[config.mk]
export PLATFORM = ihp-sg13g2
export DESIGN_NAME = stream_min_tracker
export DESIGN_NICKNAME = d
export VERILOG_FILES = /design/src/rtl/stream_min_tracker.sv
export SDC_FILE = /design/constraint.sdc
export NUM_CORES = 1
export LEC_CHECK = 0
export ABC_AREA = 1
export BUFFER_PORTS_ARGS = -buffer_cell sg13g2_buf_2
export CAP_MARGIN = 10
export CORE_UTILIZATION = 49
export CTS_CLUSTER_DIAMETER = 30
export DETAILED_ROUTE_END_ITERATION = 10
export GPL_TIMING_DRIVEN = 0
export PLACE_DENSITY_LB_ADDON = 0.3
export SETUP_SLACK_MARGIN = 0.1
export SYNTH_ARGS = -nofsm -noshare
export SYNTH_HDL_FRONTEND = slang
export SYNTH_SLANG_ARGS = --single-unit
[constraint.sdc]
create_clock -name clk -period 1.1 [get_ports clk]
set_input_delay 0 -clock clk [delete_from_list [all_inputs] [get_ports clk]]
set_output_delay 0 -clock clk [all_outputs]
set_load 0.02 [all_outputs]
[src/rtl/stream_min_tracker.sv]
// Streaming frame minimum finder: reports the smallest of FRAME_LEN samples and its first index.
// Define STREAM_MIN_TRACK_MAX_EN to also track the frame maximum and its first index.
module stream_min_tracker #(
    parameter int WIDTH     = 4,
    parameter int FRAME_LEN = 8,
    parameter int IDX_W     = 3
) (
    input  logic             clk,
    input  logic             reset,
    input  logic             in_valid,
    output logic             in_ready,
    input  logic [WIDTH-1:0] in_data,
    output logic             out_valid,
    input  logic             out_ready,
    output logic [WIDTH-1:0] out_min,
    output logic [IDX_W-1:0] out_idx,
    output logic             busy,
`ifdef STREAM_MIN_TRACK_MAX_EN
    output logic [WIDTH-1:0] out_max,
    output logic [IDX_W-1:0] out_max_idx,
`endif
    output logic [1:0]       dbg_state
);

    // Handshake rule on both sides: a transfer happens at a rising edge where valid and ready are both 1.
    typedef enum logic [1:0] {S_IDLE = 2'd0, S_ACCUM = 2'd1, S_DONE = 2'd2} state_t;

    localparam logic [IDX_W:0] LAST_CNT = (IDX_W+1)'(FRAME_LEN - 1);

    state_t           r_state;
    state_t           w_next_state;
    logic             r_ready_en;
    logic [IDX_W:0]   r_count;
    logic [WIDTH-1:0] r_acc_min;
    logic [IDX_W-1:0] r_acc_idx;
    logic [WIDTH-1:0] r_out_min;
    logic [IDX_W-1:0] r_out_idx;

    logic             w_beat;
    logic             w_last;
    logic             w_lt;
    logic [IDX_W-1:0] w_cnt_idx;

    assign w_beat    = in_valid & in_ready;
    assign w_last    = w_beat && (r_state == S_ACCUM) && (r_count == LAST_CNT);
    assign w_lt      = in_data < r_acc_min;
    assign w_cnt_idx = r_count[IDX_W-1:0];

    always_ff @(posedge clk or posedge reset) begin
        if (reset) begin
            r_state <= S_IDLE;
        end else begin
            r_state <= w_next_state;
        end
    end

    always_comb begin
        w_next_state = r_state;
        case (r_state)
            S_IDLE:  if (w_beat)    w_next_state = S_ACCUM;
            S_ACCUM: if (w_last)    w_next_state = S_DONE;
            S_DONE:  if (out_ready) w_next_state = S_IDLE;
            default:                w_next_state = S_IDLE;
        endcase
    end

    // in_ready stays low while reset is held and for the edge-free gap right after release.
    always_comb begin
        in_ready  = r_ready_en && (r_state != S_DONE);
        out_valid = (r_state == S_DONE);
        busy      = (r_state != S_IDLE);
        dbg_state = r_state;
    end

    always_ff @(posedge clk or posedge reset) begin
        if (reset) begin
            r_ready_en <= 1'b0;
            r_count    <= '0;
            r_acc_min  <= '0;
            r_acc_idx  <= '0;
            r_out_min  <= '0;
            r_out_idx  <= '0;
        end else begin
            r_ready_en <= 1'b1;
            if (w_beat && (r_state == S_IDLE)) begin
                r_acc_min <= in_data;
                r_acc_idx <= '0;
                r_count   <= (IDX_W+1)'(1);
            end else if (w_beat && (r_state == S_ACCUM)) begin
                r_count <= r_count + 1'b1;
                if (w_lt) begin
                    r_acc_min <= in_data;
                    r_acc_idx <= w_cnt_idx;
                end
                // Output registers load on the final beat so they hold across the next frame.
                if (w_last) begin
                    r_out_min <= w_lt ? in_data : r_acc_min;
                    r_out_idx <= w_lt ? w_cnt_idx : r_acc_idx;
                end
            end else if ((r_state == S_DONE) && out_ready) begin
                r_count <= '0;
            end
        end
    end

    assign out_min = r_out_min;
    assign out_idx = r_out_idx;

`ifdef STREAM_MIN_TRACK_MAX_EN
    logic [WIDTH-1:0] r_acc_max;
    logic [IDX_W-1:0] r_acc_max_idx;
    logic [WIDTH-1:0] r_out_max;
    logic [IDX_W-1:0] r_out_max_idx;
    logic             w_gt;

    assign w_gt = in_data > r_acc_max;

    always_ff @(posedge clk or posedge reset) begin
        if (reset) begin
            r_acc_max     <= '0;
            r_acc_max_idx <= '0;
            r_out_max     <= '0;
            r_out_max_idx <= '0;
        end else if (w_beat && (r_state == S_IDLE)) begin
            r_acc_max     <= in_data;
            r_acc_max_idx <= '0;
        end else if (w_beat && (r_state == S_ACCUM)) begin
            if (w_gt) begin
                r_acc_max     <= in_data;
                r_acc_max_idx <= w_cnt_idx;
            end
            if (w_last) begin
                r_out_max     <= w_gt ? in_data : r_acc_max;
                r_out_max_idx <= w_gt ? w_cnt_idx : r_acc_max_idx;
            end
        end
    end

    assign out_max     = r_out_max;
    assign out_max_idx = r_out_max_idx;
`endif

endmodule
==> results of run 1 <==
[cell usage in the layout (no fill, tap or decap)]
master,n
dfrbpq_1,20
nand3_1,21
o21ai_1,5
dfrbpq_2,1
inv_1,22
a21oi_2,1
tiehi,1
inv_8,1
nand2_2,6
buf_2,26
buf_1,13
inv_2,1
inv_4,2
nor3_2,1
nor2b_1,1
nand2_1,35
buf_4,1
dlygate4sd3_1,2
buf_16,2
a21o_1,1
buf_8,4
nor2_1,5
and2_1,1
nand2b_1,1
nor2_2,2
a22oi_1,6
[Yosys cell counts]
master / n
inv_1: 20
dfrbpq_1: 21
o21ai_1: 5
nand2_1: 41
nor2_1: 6
nor2b_1: 1
a21o_1: 1
inv_4: 3
and2_1: 1
buf_4: 1
a22oi_1: 6
a21oi_1: 1
nand3_1: 21
nor2_2: 1
tiehi: 1
nand2b_1: 1
nor3_2: 1
[metal layers]
metal | GRT usage | wire (µm)
Metal2 | 0.181 | 2270
Metal3 | 0.0898 | 1500
Metal4 | 0.00212 | 318
Metal5 | 0 | 2
[final timing paths]
| kind | from | to | slack [ps] | cells past startpoint |
|---|---|---|---|---|
| worst max-delay path | dbg_state[1] | out_min[1] | -40 | 11 |
| worst min-delay path | in_data[1] | r_acc_min[1] | 20 | 3 |
| worst max register to register | dbg_state[1] | out_min[1] | -40 | 11 |
| worst min register to register | out_min[3] | out_min[3] | 300 | 2 |
| max in group asynchronous | reset | out_min[2] | 590 | 4 |
| min in group asynchronous | reset | r_acc_min[3] | 210 | 3 |
[critical path: cells and delay by family (launching register included)]
family | cells | cell delay [ps]
buf+inv | 6 | 430
simple gates | 5 | 390
flops | 1 | 210
[power by group through the flow]
| stage | combinational (W) | clock (W) | sequential [W] |
|---|---|---|---|
| 6_report | 0.000695 | 0.000280 | 0.00148 |
| 5_1_grt | 0.000767 | 0.000315 | 0.00151 |
| 4_1_cts | 0.000661 | 0.000284 | 0.00147 |
| 3_5_place_dp | 0.000618 | 0 | 0.00150 |
| 3_3_place_gp | 0.000590 | 0 | 0.00148 |
| 2_1_floorplan | 0.000362 | 0 | 0.00154 |
[cells by family after synthesis]
| group | after synthesis | share of synthesized area |
|---|---|---|
| AOI/OAI and AO/OA | 13 | 0.0692 |
| buffers and inverters | 24 | 0.0817 |
| DFF | 21 | 0.539 |
| other | 1 | 0.00380 |
| and+or+nand+nor | 73 | 0.307 |
[layout make-up]
class / count / area share
buffer: 1 / 0.00577
clock buffer: 5 / 0.0180
clock inverter: 3 / 0.00649
inverter: 23 / 0.0598
multi-input combinational: 86 / 0.298
sequential: 21 / 0.410
tie: 1 / 0.00288
timing repair buffer: 42 / 0.200
[metrics by stage]
stage	hold WS (ps)	cells	setup WS, ps	area [µm²]
floorplan	113	132	0.347	1910
global placement	196	151	-191	2080
detailed placement	196	157	-516	2130
CTS	14.3	177	-34.1	2410
global route	9.86	182	-129	2520
finish	21.5	182	-44.9	2520
[repair_timing]
action	CTS	global route
endpoints found under the setup margin	19	20
hold buffers	2	0
pin swaps	7	7
resized for setup	16	12
setup buffers	10	5
endpoints found under the hold margin	3	0
[flip-flops by register name, indices dropped and copies added (netlist names)]
signal	count
r_count	4
r_ready_en	1
r_acc_min	4
r_acc_idx	3
out_min	4
dbg_state	2
out_idx	3
==> impl_metrics.py, run 1 <==
metrics = {
    "clock_network": {
        "cts_buffer_depth": 2,
        "clock_latency_ps": 210,
        "cts_made_buffers": 5,
        "htreeDepth": 2,
        "clkTransAtPathRegs_ps": 70,
        "cts-root-buf": "buf_2",
        "clock-sinks": 21,
        "cts_tree": "done",
    },
    "worst_setup_path": {
        "crit_path_max_fanout": 7,
        "cp-start-kind": "flop",
        "slowest_stage": "dfrbpq_2",
        "required_ps": 1200,
        "crit_chain": "inv_4 > nand3_1 > buf_4 > buf_8 > nor2_2 > inv_4 > nor3_2 > buf_8 > buf_16 > nand3_1 > nand2_1",
        "slowest_delay_ps": 210,
        "endpoint_kind": "flop",
        "cp.arrival_ps": 1240,
        "critical_path_class": "flop to flop",
    },
    "timing": {
        "setup_viol": 16,
        "rsz0062_at_grt": "true",
        "timing.final.crit_share": 1.04,
        "slew_violations": 0,
        "max_freq_mhz": 873,
        "drv_fanout": 0,
        "setup-tns-final_ps": -432,
        "timing.slew.headroom": 0.907,
        "fin_skew_ps": 6.40,
        "setup_ws_ps": -44.9,
        "final_hold_viol_count": 0,
        "period_needed_ps": 1140,
        "worstMarginPinSlew_ps": 234,
    },
    "finish": {
        "antenna_cells": 0,
        "multi_input_area_um2": 749,
        "area_delta_synth_final_pct": 31.7,
        "final_core_util": 0.672,
        "fillers": 181,
        "final_layout_size_suffix_gt1_frac": 0.264,
        "seq_area_um2": 1030,
        "nets": 189,
    },
    "power_and_ir_drop": {
        "p_comb_frac": 0.283,
        "power_density_nw_per_um2": 975,
        "power_leakage_nw": 95.6,
        "power_switching_w": 0.000699,
        "p_int_w": 0.00176,
        "p_seq_frac": 0.603,
        "power_w": 0.00245,
        "swShare": 0.285,
        "ir_drop_mv": 7.52,
        "p_clk_frac": 0.114,
    },
    "worst_hold_path": {
        "hold_path.class": "input port to flop",
    },
    "global_route": {
        "track_usage": 0.0649,
        "grt_overflow_total": 0,
        "grt_pass1_wl_mm": 6.45,
        "grt_pass1_vias": 1007,
        "grt_max_degree": 9,
        "grt_antenna_before_repair": 0,
    },
    "logic_synthesis": {
        "ys_ff_latch": 21,
        "yosysUniqueCellTypes": 17,
        "yosysTopAreaCell": "dfrbpq_1",
        "syn_area_per_cell_um2": 14.5,
        "yosysSeqAreaShare": 0.539,
        "yosysWarnings": 1,
        "synth.top_cell.area_share": 0.539,
        "syn_area_um2": 1910,
        "syn_nets": 140,
        "syn_inst": 132,
        "synthTopCellsByArea": "dfrbpq_1 54%, nand2_1 16%, nand3_1 10%",
    },
    "route": {
        "wl_mm": 4.09,
        "drtAntennaViolNets": 0,
        "vias_per_cell": 6.02,
        "post-route-drc-count": 0,
        "wl_per_cell_um": 22.5,
        "drtPass1Iterations": 4,
        "num_vias": 1095,
        "drt_iter0_drc": 96,
    },
    "floorplanning": {
        "core_um2": 3740,
        "num_tap_cells": 0,
        "die_w_um": 97.4,
        "die_y_um": 97.4,
        "io_pins": 20,
        "dieArea_um2": 9490,
        "initial_core_util": 0.510,
        "rows": 16,
    },
    "status": {
        "outcome": "complete, but fails checks",
        "violations": "negative setup slack",
    },
    "placement": {
        "io_buffers": 19,
        "dpl.hpwl_mm": 2.67,
        "place_congestion": 0.451,
    },
    "flow_run": {
        "cap_violations": 0,
    },
}
(Power assumes the default switching activity.)
==> inputs of run 2 (changes only) <==
--- a/config.mk
+++ b/config.mk
@@ -13,7 +13,6 @@
 export DETAILED_ROUTE_END_ITERATION = 10
 export GPL_TIMING_DRIVEN = 0
 export PLACE_DENSITY_LB_ADDON = 0.3
-export SETUP_SLACK_MARGIN = 0.1
 export SYNTH_ARGS = -nofsm -noshare
 export SYNTH_HDL_FRONTEND = slang
 export SYNTH_SLANG_ARGS = --single-unit
==> constraint.sdc (replaced) <==
create_clock -name clk -period 1 [get_ports clk]
set_input_delay 0 -clock clk [delete_from_list [all_inputs] [get_ports clk]]
set_output_delay 0 -clock clk [all_outputs]
set_load 0.02 [all_outputs]
==> run 2 against run 1 <==
Net effect:
- the run still ends with negative setup slack unresolved
- non-clock buffer count is 2 lower
- routed wire length stayed put
- final cell count down 1.1%
- global-route usage shrank 0.26 points
- clock skew rose by 2.0 ps
==> impl_metrics.py, run 2 (same netlist as run 1, synthesis figures left out) <==
metrics = {
    "floorplanning": {
        "num_tap_cells": 0,
        "rows": 16,
        "io_pins": 20,
        "die_y_um": 97.4,
        "initial_core_util": 0.510,
        "die_w_um": 97.4,
        "dieArea_um2": 9490,
        "core_um2": 3740,
    },
    "timing": {
        "fin_skew_ps": 8.36,
        "setup_ws_ps": -128,
        "rsz0062_at_grt": "true",
        "drv_fanout": 0,
        "setup_viol": 12,
        "timing.slew.headroom": 0.908,
        "final_hold_viol_count": 0,
        "period_needed_ps": 1130,
        "slew_violations": 0,
        "setup-tns-final_ps": -909,
        "worst_hold_slack_ps": 20.6,
        "timing.final.crit_share": 1.13,
        "worstMarginPinSlew_ps": 230,
        "max_freq_mhz": 887,
    },
    "placement": {
        "dpl.hpwl_mm": 2.67,
        "place_congestion": 0.451,
        "io_buffers": 19,
    },
    "status": {
        "outcome": "complete, but fails checks",
        "violations": "negative setup slack",
    },
    "finish": {
        "seq_area_um2": 1030,
        "final_core_util": 0.662,
        "nets": 187,
        "layout_common_cells": "34 x nand2_1, 26 x buf_2, 23 x inv_1",
        "layout_commonest_cell": "nand2_1",
        "area_delta_synth_final_pct": 29.8,
        "final_layout_size_suffix_gt1_frac": 0.267,
        "multi_input_area_um2": 753,
        "antenna_cells": 0,
        "fillers": 191,
    },
    "route": {
        "num_vias": 1051,
        "wl_per_cell_um": 22.7,
        "drtPass1Iterations": 4,
        "drtAntennaViolNets": 0,
        "vias_per_cell": 5.84,
        "drt_iter0_drc": 74,
        "wl_mm": 4.09,
        "post-route-drc-count": 0,
    },
    "power_and_ir_drop": {
        "power_density_nw_per_um2": 1100,
        "ir_drop_mv": 11.1,
        "power_leakage_nw": 95.2,
    },
    "clock_network": {
        "clkTransAtPathRegs_ps": 70,
        "htreeDepth": 2,
        "cts_buffer_depth": 2,
        "clock_latency_ps": 210,
        "clock-sinks": 21,
        "cts_tree": "done",
        "cts_made_buffers": 5,
        "cts-root-buf": "buf_2",
    },
    "worst_setup_path": {
        "cp-start-kind": "flop",
        "crit_chain": "inv_4 > nand3_1 > buf_4 > nor2_2 > inv_4 > nor3_2 > buf_8 > buf_16 > nand3_1 > nand2_1",
        "cp.arrival_ps": 1220,
        "endpoint_kind": "flop",
        "critical_path_class": "flop to flop",
        "required_ps": 1100,
        "slowest_stage": "dfrbpq_2",
        "slowest_delay_ps": 210,
        "crit_path_max_fanout": 7,
    },
    "flow_run": {
        "cap_violations": 0,
    },
    "global_route": {
        "track_usage": 0.0623,
        "grt_overflow_total": 0,
        "grt_pass1_wl_mm": 6.23,
        "grt_pass1_vias": 985,
        "grt_max_degree": 9,
        "grt_antenna_before_repair": 0,
    },
    "worst_hold_path": {
        "hold_path.class": "input port to flop",
    },
}
## run 2: changes by cell type in the layout (fill, tap and decap cells not counted), sizes merged
cell / change
buf: -2
## run 2: worst max-delay path: cells and delay by family, from the launching register on
kind,cells,cell delay [ps]
AND/OR/NAND/NOR,5,440
buffers and inverters,5,360
flip-flops,1,210
## run 2: final timing paths
kind,endpoint,cells after the start,slack [ps],start
min in group asynchronous,r_acc_min[2],3,210,reset
setup reg to reg,out_idx[0],10,-130,dbg_state[1]
max in group asynchronous,out_min[2],4,500,reset
setup / recovery,out_idx[0],10,-130,dbg_state[1]
hold reg to reg,out_min[3],2,300,out_min[3]
hold / removal,r_acc_min[1],3,20,in_data[1]
## run 2: layout make-up
class                      count  area share
sequential                    21       0.416
multi-input combinational     86       0.304
timing repair buffer          40       0.187
inverter                      23      0.0600
clock buffer                   5      0.0183
clock inverter                 3     0.00658
buffer                         1     0.00585
tie                            1     0.00293
## run 2: metrics by stage
stage | cell area (µm²) | worst slack, ps | total power [W] | std cells
detailed placement | 2130 | -616 | 0.00233 | 157
floorplan | 1910 | -99.7 | 0.00209 | 132
global route | 2480 | -222 | 0.00288 | 180
CTS | 2380 | -134 | 0.00265 | 174
finish | 2480 | -128 | 0.00273 | 180
global placement | 2080 | -291 | 0.00228 | 151
## run 2: report_power, final
part	internal, W	switching, W	total (W)
registers	0.00152	0.000108	0.00163
logic	0.000312	0.000474	0.000786
clock network	0.000109	0.000199	0.000308
total	0.00195	0.000780	0.00273
## run 2: timing repair
item                       4_1_cts  5_1_grt
pin swaps                        8        7
hold endpoints to repair         3        0
hold buffers                     2        0
setup buffers                   10        8
setup endpoints to repair       19       20
gates resized for setup         14       13
## run 2: metal layers
layer / part of all wire / vias up / GRT usage / wire, µm
Metal1: - / 532 / - / -
Metal5: 0 / - / 0 / 0
Metal4: 0.083 / 0 / 0.00212 / 339
Metal2: 0.55 / 470 / 0.171 / 2270
Metal3: 0.36 / 49 / 0.0879 / 1480
